**src/rtl/cpu_pkg.sv**
```systemverilog
// cpu_pkg: types and constants shared by the execute-side pipeline blocks.
//   alu_op_t  - 4-bit ALU control encodings
//   XZR       - index of the zero register (never a forwarding source)
//   ex_ctrl_t - control bits carried from decode into execute
//   FWD_*     - operand select codes produced by forward_unit
package cpu_pkg;

    typedef enum logic [3:0] {
        ALU_AND   = 4'b0000,
        ALU_OR    = 4'b0001,
        ALU_ADD   = 4'b0010,
        ALU_SUB   = 4'b0110,
        ALU_PASSB = 4'b0111,
        ALU_NOR   = 4'b1100
    } alu_op_t;

    localparam logic [4:0] XZR = 5'd31;

    typedef struct packed {
        logic reg_write;
        logic mem_read;
        logic mem_write;
        logic mem_to_reg;
        logic branch;
    } ex_ctrl_t;

    localparam logic [1:0] FWD_REG   = 2'b00;
    localparam logic [1:0] FWD_EXMEM = 2'b10;
    localparam logic [1:0] FWD_MEMWB = 2'b01;

endpackage

```
**src/rtl/ex_operand_stage_forward_unit.sv**
```systemverilog
// forward_unit: combinational RAW-hazard operand select for both ALU sources.
//   rn, rm                          - source register indices held in ID/EX
//   exmem_rd, exmem_reg_write       - destination/write enable of the EX/MEM instruction
//   memwb_rd, memwb_reg_write       - destination/write enable of the MEM/WB instruction
//   fwd_a, fwd_b                    - select for Rn / Rm: FWD_REG, FWD_EXMEM or FWD_MEMWB
module forward_unit
    import cpu_pkg::*;
#(
    parameter int REGW = 5
) (
    input  logic [REGW-1:0] rn,
    input  logic [REGW-1:0] rm,
    input  logic [REGW-1:0] exmem_rd,
    input  logic            exmem_reg_write,
    input  logic [REGW-1:0] memwb_rd,
    input  logic            memwb_reg_write,
    output logic [1:0]      fwd_a,
    output logic [1:0]      fwd_b
);

    // EX/MEM is checked first: it holds the younger result, so it must win
    // when both older instructions target the same register. XZR reads as
    // zero whatever anyone "writes" to it, so it is never a forwarding match.
    function automatic logic [1:0] pick(input logic [REGW-1:0] src);
        logic [1:0] sel;
        sel = FWD_REG;
        if (src != XZR) begin
            if (exmem_reg_write && (exmem_rd == src)) begin
                sel = FWD_EXMEM;
            end else if (memwb_reg_write && (memwb_rd == src)) begin
                sel = FWD_MEMWB;
            end
        end
        return sel;
    endfunction

    always_comb begin
        fwd_a = pick(rn);
        fwd_b = pick(rm);
    end

endmodule

```
**src/rtl/ex_operand_stage.sv**
```systemverilog
// ex_operand_stage: ID/EX pipeline register plus ALU operand selection.
//   id_*            - decoded instruction presented by decode (captured on load)
//   stall / flush   - pipeline controller: hold this register / squash it to a bubble
//   exmem_*, memwb_* - older in-flight results available for forwarding
//   alu_a, alu_b, alu_ctrl - ALU inputs for the instruction now in execute
//   ex_store_data   - forwarded Rt for stores
//   ex_*            - registered control, destination and immediate
//   load_use_stall  - load in execute feeds the instruction in decode
//
// Register update priority on each rising edge: reset > flush > stall > load.
// flush wins over a simultaneous stall so the controller can hold IF/ID and
// inject a bubble here in the same cycle.
module ex_operand_stage
    import cpu_pkg::*;
#(
    parameter int N    = 64,
    parameter int REGW = 5
) (
    input  logic            clk,
    input  logic            reset,
    input  logic            id_valid,
    input  logic [N-1:0]    id_rd1,
    input  logic [N-1:0]    id_rd2,
    input  logic [N-1:0]    id_imm,
    input  logic [REGW-1:0] id_rn,
    input  logic [REGW-1:0] id_rm,
    input  logic [REGW-1:0] id_rdst,
    input  logic            id_alu_src,
    input  logic [3:0]      id_alu_ctrl,
    input  logic            id_reg_write,
    input  logic            id_mem_read,
    input  logic            id_mem_write,
    input  logic            id_mem_to_reg,
    input  logic            id_branch,
    input  logic            stall,
    input  logic            flush,
    input  logic            exmem_reg_write,
    input  logic [REGW-1:0] exmem_rd,
    input  logic [N-1:0]    exmem_result,
    input  logic            memwb_reg_write,
    input  logic [REGW-1:0] memwb_rd,
    input  logic [N-1:0]    memwb_result,
    output logic [N-1:0]    alu_a,
    output logic [N-1:0]    alu_b,
    output logic [3:0]      alu_ctrl,
    output logic [N-1:0]    ex_store_data,
    output logic            ex_valid,
    output logic            ex_reg_write,
    output logic            ex_mem_read,
    output logic            ex_mem_write,
    output logic            ex_mem_to_reg,
    output logic            ex_branch,
    output logic [REGW-1:0] ex_rdst,
    output logic [N-1:0]    ex_imm,
    output logic            load_use_stall
);

    ex_ctrl_t        id_ctrl;
    ex_ctrl_t        ctrl_q;
    logic [N-1:0]    rd1_q;
    logic [N-1:0]    rd2_q;
    logic [REGW-1:0] rn_q;
    logic [REGW-1:0] rm_q;
    logic            alu_src_q;
    logic [1:0]      fwd_a;
    logic [1:0]      fwd_b;
    logic [N-1:0]    opnd_a;
    logic [N-1:0]    opnd_b;

    assign id_ctrl = '{reg_write:  id_reg_write,
                       mem_read:   id_mem_read,
                       mem_write:  id_mem_write,
                       mem_to_reg: id_mem_to_reg,
                       branch:     id_branch};

    always_ff @(posedge clk) begin
        if (reset) begin
            ex_valid  <= 1'b0;
            ctrl_q    <= '0;
            alu_ctrl  <= ALU_AND;
            alu_src_q <= 1'b0;
            rd1_q     <= '0;
            rd2_q     <= '0;
            ex_imm    <= '0;
            rn_q      <= '0;
            rm_q      <= '0;
            ex_rdst   <= '0;
        end else if (flush) begin
            // Bubble: destination parked on XZR so nothing downstream can match it.
            ex_valid  <= 1'b0;
            ctrl_q    <= '0;
            alu_ctrl  <= ALU_AND;
            alu_src_q <= 1'b0;
            rd1_q     <= '0;
            rd2_q     <= '0;
            ex_imm    <= '0;
            rn_q      <= '0;
            rm_q      <= '0;
            ex_rdst   <= XZR;
        end else if (!stall) begin
            ex_valid  <= id_valid;
            ctrl_q    <= id_valid ? id_ctrl : '0;
            alu_ctrl  <= id_alu_ctrl;
            alu_src_q <= id_alu_src;
            rd1_q     <= id_rd1;
            rd2_q     <= id_rd2;
            ex_imm    <= id_imm;
            rn_q      <= id_rn;
            rm_q      <= id_rm;
            ex_rdst   <= id_rdst;
        end
    end

    forward_unit #(.REGW(REGW)) u_fwd (
        .rn              (rn_q),
        .rm              (rm_q),
        .exmem_rd        (exmem_rd),
        .exmem_reg_write (exmem_reg_write),
        .memwb_rd        (memwb_rd),
        .memwb_reg_write (memwb_reg_write),
        .fwd_a           (fwd_a),
        .fwd_b           (fwd_b)
    );

    always_comb begin
        case (fwd_a)
            FWD_EXMEM: opnd_a = exmem_result;
            FWD_MEMWB: opnd_a = memwb_result;
            default:   opnd_a = rd1_q;
        endcase
        case (fwd_b)
            FWD_EXMEM: opnd_b = exmem_result;
            FWD_MEMWB: opnd_b = memwb_result;
            default:   opnd_b = rd2_q;
        endcase
    end

    assign alu_a         = opnd_a;
    assign alu_b         = alu_src_q ? ex_imm : opnd_b;
    assign ex_store_data = opnd_b;

    assign ex_reg_write  = ctrl_q.reg_write;
    assign ex_mem_read   = ctrl_q.mem_read;
    assign ex_mem_write  = ctrl_q.mem_write;
    assign ex_mem_to_reg = ctrl_q.mem_to_reg;
    assign ex_branch     = ctrl_q.branch;

    // A load's data only exists after MEM, so a dependent instruction in
    // decode cannot be satisfied by forwarding next cycle.
    assign load_use_stall = ex_valid && ctrl_q.mem_read && (ex_rdst != XZR) && id_valid
                            && ((ex_rdst == id_rn) || (ex_rdst == id_rm));

endmodule

```
**config.mk**
```make
export PLATFORM = ihp-sg13g2
export DESIGN_NAME = ex_operand_stage
export DESIGN_NICKNAME = d
export VERILOG_FILES = /design/src/rtl/cpu_pkg.sv /design/src/rtl/ex_operand_stage_forward_unit.sv /design/src/rtl/ex_operand_stage.sv
export SDC_FILE = /design/constraint.sdc
export NUM_CORES = 1
export LEC_CHECK = 0
export ABC_AREA = 1
export BUFFER_PORTS_ARGS = -buffer_cell sg13g2_buf_1
export CORE_MARGIN = 20
export CORE_UTILIZATION = 32
export DETAILED_ROUTE_END_ITERATION = 10
export GPL_TIMING_DRIVEN = 1
export PLACE_DENSITY = 0.55
export SYNTH_ARGS = -nofsm -noshare
export SYNTH_HDL_FRONTEND = slang
export SYNTH_SLANG_ARGS = --single-unit
```
**constraint.sdc**
```tcl
create_clock -name clk -period 1.9 [get_ports clk]
set_clock_uncertainty 0.05 [all_clocks]
set_input_delay 0.475 -clock clk [delete_from_list [all_inputs] [get_ports clk]]
set_output_delay 0.475 -clock clk [all_outputs]
set_load 0.02 [all_outputs]
```
==> flow_metrics.tcl, run 1 <==
set metrics [dict create \
    outcome "complete, but fails checks" \
    failed_checks "setup timing" \
    fin_util_pct 47.7 \
    p_seq_share_pct 51.5 \
    grt_antenna_before_repair 0 \
    dp_worst_setup_slack_ns -0.448 \
    layout-drive-gt1-share_pct 35.1 \
    grt_overflow 0 \
    grt_pass1_vias 16900 \
    cp_num_buf_inv 6 \
    synthSimpleGateAreaFrac_pct 31.9 \
    synthMuxAreaShare_pct 0 \
    die_x_um 340 \
    drtIter0Drc 808 \
    tightest_slew_ns 0.262 \
    reg2reg_from "alu_src_q" \
    slew_headroom_pct 89.5 \
    yosys_warnings 1 \
    period_share_pct 116 \
    drc_errors 0 \
    cpLargestDelayFamily "simple AND/OR/NAND/NOR gates" \
    routabilityCongestion 0.618 \
    routed_wl_um 91100 \
    wl_metal4_um 2840 \
    synth_comb_area_leader "simple AND/OR/NAND/NOR gates" \
    core.rowCount 78 \
    ys_ff_latch 218 \
    synth_xor_area_share_pct 0.807 \
    synth-seq-area-share_pct 37.1 \
    p_leak_nw 3240 \
    placed_area_sq_mm 0.0355 \
    synth_common_cells "inv_1, nor2_2, a21oi_1" \
    start_util_pct 32.6 \
    power_frac_clock_pct 32.2 \
    dp_hpwl_um 75700 \
    worstHoldPathType "flop to flop" \
    clock_sinks 218 \
    num_tap_cells 0 \
    ys.flop_type "dfrbpq_1" \
    grt_max_degree 9 \
    hold_violations 0 \
    fanout_violations 0 \
    crit_start "memwb_rd[2]" \
    powerDensity_mw_per_mm2 302 \
    area_delta_synth_final_pct 46.4 \
    io_buffers 633 \
    ir_worst_vdd_uv 6780 \
    cpMostUsedCell "buf_8" \
    synthCells 2034 \
    clk_pin_slew_ns 0.03 \
    yosysUniqueCellTypes 28 \
    clk_latency_ns 0.26 \
    setup_tns_ns -40.43 \
    syn_area_sq_mm 0.0288 \
    grt_pass1_wl_um 131000 \
    largestRegisters "ex_imm: 64 flops, rd1_q: 64 flops, rd2_q: 64 flops" \
    arrival_ns 1.68 \
    criticalPathCategory "primary input to output port" \
    hp-start "rd2_q[40]" \
    drt-pass1-iter-count 4 \
    dieArea_sq_mm 0.115 \
    crit_chain "buf_16, buf_8, xor2_1, nor2_2, nand4_1, nor2_2, nand2_2, buf_8, buf_16, buf_8, nor2b_1, nor2_1, nand2_1, buf_2" \
    grt_usage_pct 9.88 \
    setup_viol 192 \
    ant_nets 0 \
    worst_setup_path_start_kind "primary input" \
    rsz0062_at_grt "true" \
    net-switching-power_mw 2.63 \
    timing.final.crit_period_ns 2.21 \
    wl_metal2_um 48300 \
    syn_area_per_cell_sq_um 14.1 \
    wl_metal3_um 39900 \
    synth_most_common_cell "inv_1" \
    antenna_cells 0 \
    routed_via_density 5.18 \
    combinationalPowerShare_pct 16.3 \
    ys_top_cells_by_area "dfrbpq_1, nor2_2, nand2_2" \
    layout_setup_ws_ns -0.309 \
    cp_data_required_time_ns 1.37 \
    internal_power_mw 10.1 \
    finalMaxSlewViolations 0 \
    root_buffer "buf_16" \
    yosysTopAreaCellShare_pct 37.1 \
    die_h_um 340 \
    synth_top_area_cell "dfrbpq_1" \
    numCtsBuffers 33 \
    cp-end-kind "output port" \
    stdcell_area_sq_mm 0.0421 \
    cpPeakStageDelay_ns 0.14 \
    core_area_sq_mm 0.0883 \
    synth_compound_area_share_pct 13.9 \
    cp_slowest_cell "buf_8" \
    cts_tree "done" \
    swShare_pct 20.7 \
    rrSetupSlack_ns 1.10 \
    cts_htree_levels 2 \
    ioPinCount 634 \
    ctsLongestPathBuffers 3 \
    crit_fanout 7 \
    vias 16300 \
    wire_per_inst_um 29.0 \
    cap_violations 0 \
    fin_nets 3503 \
    max_freq_mhz 453 \
]
[worst paths after layout]
| check | endpoint | cells after the start |
|---|---|---|
| worst max-delay path | alu_a[0] | 14 |
| worst min-delay path | rd2_q[40] | 2 |
| worst max register to register | alu_src_q | 3 |
| worst min register to register | rd2_q[40] | 2 |
[cell usage in the layout (no fill, tap or decap), drive strengths merged]
cell type / Yosys / routed
buf: 158 / 1047
nand2: 361 / 361
inv: 286 / 286
nor2: 278 / 278
a21oi: 219 / 219
tiehi: 1 / 218
dfrbpq: 218 / 218
o21ai: 213 / 213
nand3: 138 / 138
nor2b: 129 / 129
xor2: 8 / 8
xnor2: 8 / 8
a22oi: 8 / 8
nor3: 4 / 4
nand2b: 2 / 2
nor4: 1 / 1
nand3b: 1 / 1
nand4: 1 / 1
[tightest hold or removal path: stages, from the launching register on]
cell and delay, ns:
dfrbpq_1 0.18, o21ai_1 0.09, a21oi_1 0.03
[kinds of logic (layout without fill, tap and decap cells)]
group	after synthesis	count (layout)
AO/OA/AOI/OAI	440	440
buffers and inverters	444	1333
AND/OR/NAND/NOR	915	915
XOR/XNOR	16	16
flip-flops	218	218
other	1	218
[power groups by stage]
stage	Clock (mW)	Combinational [mW]	Sequential, mW
2_1_floorplan	0	0.947	6.58
3_3_place_gp	0	1.57	6.58
3_5_place_dp	0	1.58	6.58
4_1_cts	4.14	1.97	6.54
5_1_grt	4.32	2.23	6.55
6_report	4.09	2.08	6.54
[cell type report]
cell class,instances,area (sq um)
inverter,286,1600
timing repair buffer,1013,13100
clock buffer,34,1540
tie,218,1580
fill,5358,46200
multi-input combinational,1371,13600
sequential,218,10700
[stage by stage]
step	total power, mW	cells	hold WS, ns
finish	12.7	3140	0.276
floorplan	7.53	2251	0.257
global route	13.1	3140	0.286
global placement	8.15	3063	0.263
CTS	12.6	3111	0.277
detailed placement	8.17	3065	0.270
[metal layers]
metal | track usage [%] | part of all wire [%] | vias up
Metal1 | - | - | 8525
Metal2 | 24.2 | 53 | 7386
Metal3 | 15.9 | 44 | 347
Metal4 | 0.292 | 3.1 | 5
Metal5 | 0 | 0.0088 | -
[repair_timing]
| item | 4_1_cts | 5_1_grt |
|---|---|---|
| hold buffers | 0 | 0 |
| endpoints found under the setup margin | 192 | 192 |
| resized for setup | 493 | 135 |
| hold endpoints to repair | 0 | 0 |
| setup buffers | 12 | 32 |
| pin swaps | 60 | 61 |
Note: power is estimated with default switching activity, not from simulation.
==> run 2: changes to the inputs <==
- RECOVER_POWER: default -> 50
==> run 2 against run 1 <==
Net effect: via count grew 0.31%; non-clock buffer count unchanged; first-iteration DRC count is 2.5% higher; die area unchanged; hold slack hardly changed; the flow still finishes with violations (setup timing); register-to-register slack barely moved; final area decreased by 0.24%; critical path type unchanged; combinational power is essentially flat; worst setup slack improved by 0.00073 ns; maximum frequency barely moved; clock-buffer cell count stayed put.
==> flow_metrics.tcl, run 2 (same netlist as run 1, synthesis figures left out) <==
set metrics [dict create \
    outcome "complete, but fails checks" \
    failed_checks "setup timing" \
    clk_pin_slew_ns 0.03 \
    grt_pass1_wl_um 131000 \
    routed_via_density 5.20 \
    crit_fanout 7 \
    grt_antenna_before_repair 0 \
    finalMaxSlewViolations 0 \
    hold_violations 0 \
    io_buffers 633 \
    drc_errors 0 \
    rsz0062_at_grt "true" \
    fill_cells 5368 \
    fin_nets 3503 \
    layout_common_cells "buf_1, inv_1, nor2_2" \
    worstHoldPathType "flop to flop" \
    drtIter0Drc 828 \
    powerDensity_mw_per_mm2 302 \
    die_h_um 340 \
    drt-pass1-iter-count 5 \
    cp_slowest_cell "buf_8" \
    fanout_violations 0 \
    hold_path_depth 2 \
    layout-drive-gt1-share_pct 34.6 \
    period_share_pct 116 \
    area_delta_synth_final_pct 46.0 \
    setup_viol 192 \
    reg2reg_from "alu_src_q" \
    criticalPathCategory "primary input to output port" \
    cp_data_required_time_ns 1.37 \
    cts_tree "done" \
    fin_util_pct 47.6 \
    worst_setup_path_start_kind "primary input" \
    internal_power_mw 10.1 \
    stdcell_count 3140 \
    power_mw 12.7 \
    slew_headroom_pct 87.4 \
    tightest_slew_ns 0.316 \
    net-switching-power_mw 2.63 \
    root_buffer "buf_16" \
    grt_usage_pct 9.88 \
    grt_overflow 0 \
    cpLargestDelayFamily "simple AND/OR/NAND/NOR gates" \
    cap_violations 0 \
    routed_wl_um 91100 \
    core.rowCount 78 \
    grt_max_degree 9 \
    setup_tns_ns -40.64 \
    start_util_pct 32.6 \
    swShare_pct 20.7 \
    dp_worst_setup_slack_ns -0.448 \
    combinationalPowerShare_pct 16.3 \
    clock_sinks 218 \
    ioPinCount 634 \
    cp_num_buf_inv 6 \
    die_x_um 340 \
    grt_pass1_vias 16900 \
    crit_chain "buf_16, buf_8, xor2_1, nor2_2, nand4_1, nor2_2, nand2_2, buf_8, buf_16, buf_8, nor2b_1, nor2_1, nand2_1, buf_2" \
    crit_start "memwb_rd[2]" \
    power_frac_clock_pct 32.2 \
    dieArea_sq_mm 0.115 \
    reg2regPathDepth 3 \
    timing.final.crit_period_ns 2.21 \
    layout_commonest_cell "buf_1" \
    cts_hold_buf 0 \
    cp_num_cells 14 \
    largestRegisters "ex_imm: 64 flops, rd1_q: 64 flops, rd2_q: 64 flops" \
    vias 16300 \
    hp-start "rd2_q[4]" \
    dp_hpwl_um 75700 \
    numCtsBuffers 33 \
    p_leak_nw 3250 \
    multiInputGateArea_sq_mm 0.0136 \
    ctsLongestPathBuffers 3 \
    core_area_sq_mm 0.0883 \
    cp-end-kind "output port" \
    max_freq_mhz 453 \
    regArea_sq_mm 0.0107 \
    layout_setup_ws_ns -0.309 \
    ir_worst_vdd_uv 6780 \
    cts_htree_levels 2 \
    p_seq_share_pct 51.5 \
    ant_nets 0 \
    cpPeakStageDelay_ns 0.14 \
    arrival_ns 1.68 \
    wire_per_inst_um 29.0 \
    antenna_cells 0 \
    cpMostUsedCell "buf_8" \
    clk_latency_ns 0.26 \
    routabilityCongestion 0.618 \
    dp.cells 3065 \
    num_tap_cells 0 \
]
## run 2: changes by cell type in the layout (fill, tap and decap cells not counted)
cell,previous run,this run
inv_1,275,276
buf_1,581,595
inv_2,9,8
buf_4,30,27
buf_8,223,219
buf_2,137,130
## run 2: worst register-to-register path, stage by stage, from the launching register on
cell and delay [ns]:
dfrbpq_1 0.19, inv_1 0.11, buf_2 0.22, a21oi_1 0.11
## run 2: what timing repair did
action	in CTS	in global routing
resized for setup	493	135
setup buffers	12	32
pin swaps	60	61
setup endpoints to repair	192	192
## run 2: layer usage
metal,up-vias,global-route usage [%],part of all wire (%),routed length (um)
Metal5,-,0,0.0055,5
Metal4,2,0.292,3.1,2860
Metal3,375,15.9,44,40000
Metal2,7412,24.2,53,48300
Metal1,8524,-,-,-
## run 2: through the flow
stage	area [sq um]	hold WS [ns]
finish	42000	0.276
detailed placement	35500	0.270
global route	42000	0.286
CTS	40700	0.277
floorplan	30300	0.257
global placement	35500	0.263
## run 2: worst paths after layout
kind	to	slack (ns)
setup / recovery	alu_a[0]	-0.31
hold reg to reg	rd2_q[4]	0.28
hold / removal	rd2_q[4]	0.28
setup reg to reg	alu_src_q	1.10
## run 2: area by class of cell
class	count	share of cell area [%]
multi-input combinational	1371	32.4
clock buffer	34	3.67
sequential	218	25.5
tie	218	3.77
inverter	286	3.80
timing repair buffer	1013	30.9
## run 2: power by group through the flow
stage	clock network, mW	registers (mW)	logic, mW
2_1_floorplan	0	6.58	0.947
3_3_place_gp	0	6.58	1.57
3_5_place_dp	0	6.58	1.58
4_1_cts	4.14	6.54	1.97
5_1_grt	4.32	6.55	2.22
6_report	4.09	6.54	2.07
==> run 3: changes to the inputs <==
- CTS_BUF_LIST: default -> sg13g2_buf_8
- SKIP_LAST_GASP: default -> 1
==> run 3 against run 2 <==
Net effect: die area unchanged; register-to-register slack barely moved; maximum frequency rose by 0.55%; global-route usage barely moved; flip-flop and latch count did not move; the run still ends with setup timing unresolved.
==> flow_metrics.tcl, run 3 (same netlist as run 1, synthesis figures left out) <==
set metrics [dict create \
    stdcell_area_sq_mm 0.0425 \
    layout_setup_ws_ns -0.297 \
    grt_usage_pct 9.92 \
    dieArea_sq_mm 0.115 \
    cts_htree_levels 3 \
    fill_cells 5339 \
    slew_headroom_pct 87.5 \
    ir_worst_vdd_uv 5410 \
    clock_sinks 218 \
    num_tap_cells 0 \
    cts_tree "done" \
    start_util_pct 32.6 \
    io_buffers 633 \
    cap_violations 0 \
    cpMostUsedCell "buf_8" \
    routed_via_density 5.18 \
    crit_fanout 7 \
    vias 16400 \
    cp-end-kind "output port" \
    cp_slowest_cell "nand4_1" \
    grt_pass1_wl_um 131000 \
    die_h_um 340 \
    dp_hpwl_um 75700 \
    clk_latency_ns 0.29 \
    core_area_sq_mm 0.0883 \
    wl_metal3_um 39900 \
    power_mw 11.6 \
    die_x_um 340 \
    timing.final.crit_period_ns 2.20 \
    largestRegisters "ex_imm: 64 flops, rd1_q: 64 flops, rd2_q: 64 flops" \
    ant_nets 0 \
    regArea_sq_mm 0.0107 \
    wl_metal2_um 49500 \
    setup_viol 192 \
    p_leak_nw 3230 \
    cpPeakStageDelay_ns 0.14 \
    max_freq_mhz 455 \
    period_share_pct 116 \
    finalMaxSlewViolations 0 \
    cp_num_buf_inv 6 \
    core.rowCount 78 \
    clk_pin_slew_ns 0.03 \
    cp_data_required_time_ns 1.37 \
    hold_violations 0 \
    multiInputGateArea_sq_mm 0.0137 \
    grt_max_degree 9 \
    stdcell_count 3163 \
    root_buffer "buf_8" \
    tightest_slew_ns 0.314 \
    numCtsBuffers 38 \
    wire_per_inst_um 29.0 \
    routabilityCongestion 0.618 \
    antenna_cells 0 \
    grt_pass1_vias 16800 \
    arrival_ns 1.67 \
    dp.cells 3065 \
    drtIter0Drc 820 \
    crit_chain "buf_16, buf_8, xor2_1, nor2_2, nand4_1, nor2_2, nand2_2, buf_8, buf_16, buf_8, nor2b_1, nor2_1, nand2_1, buf_2" \
    criticalPathCategory "primary input to output port" \
    layout_common_cells "buf_1, buf_8, inv_1" \
    powerDensity_mw_per_mm2 274 \
    wl_metal4_um 2400 \
    grt_overflow 0 \
    worst_setup_path_start_kind "primary input" \
    fin_nets 3518 \
    area_delta_synth_final_pct 47.6 \
    rrSetupSlack_ns 1.10 \
    cpLargestDelayFamily "simple AND/OR/NAND/NOR gates" \
    failed_checks "setup timing" \
    layout_commonest_cell "buf_1" \
    fanout_violations 0 \
    ioPinCount 634 \
    outcome "complete, but fails checks" \
    rsz0062_at_grt "true" \
    worstHoldPathType "flop to flop" \
    dp_worst_setup_slack_ns -0.448 \
    ctsLongestPathBuffers 3 \
    drc_errors 0 \
    grt_antenna_before_repair 0 \
    placed_area_sq_mm 0.0355 \
    routed_wl_um 91700 \
    drt-pass1-iter-count 5 \
    layout-drive-gt1-share_pct 35.4 \
]
run 3: layer usage:
layer | track usage (%) | share of wire, %
Metal5 | 0 | 0.0011
Metal4 | 0.153 | 2.6
Metal3 | 15.8 | 43
Metal2 | 24.6 | 54
run 3: cell type report:
cell class              count  area share (%)
repair buffers           1023            32.7
clock buffers              42            2.33
multi-input cells        1371            32.3
tie cells                 218            3.72
flip-flops and latches    218            25.2
clock inverters             5          0.0982
inverters                 286            3.75
run 3: repair_timing:
item	4_1_cts	5_1_grt
endpoints found under the setup margin	192	193
pin swaps	66	102
setup buffers	17	38
gates resized for setup	498	218
hold buffers	0	0
run 3: worst min-delay path: cells and delay by family (launching register included):
kind	cells	cell delay, ns
flip-flops	1	0.19
AO/OA/AOI/OAI	1	0.06
AND/OR/NAND/NOR	1	0.05
run 3: report_power, final:
| group | total [mW] | switching [mW] | internal [mW] |
|---|---|---|---|
| clock network | 3.00 | 1.35 | 1.65 |
| logic | 2.12 | 1.06 | 1.06 |
| registers | 6.52 | 0.0966 | 6.43 |
| total | 11.6 | 2.51 | 9.14 |
run 3: per-stage QoR:
step	setup TNS (ns)	util, %	hold slack (ns)
5_1_grt	-69.55	48.1	0.233
3_5_place_dp	-71.38	40.2	0.270
2_1_floorplan	0	-	0.257
3_3_place_gp	-72.84	40.2	0.263
4_1_cts	-50.08	45.8	0.236
6_report	-45.20	48.1	0.279
run 3: path summary, 6_finish.rpt:
path	start	end	cells after the start
setup / recovery	memwb_rd[2]	alu_a[0]	14
hold / removal	ex_valid	ex_valid	2
setup reg to reg	alu_src_q	alu_src_q	3
hold reg to reg	ex_valid	ex_valid	2
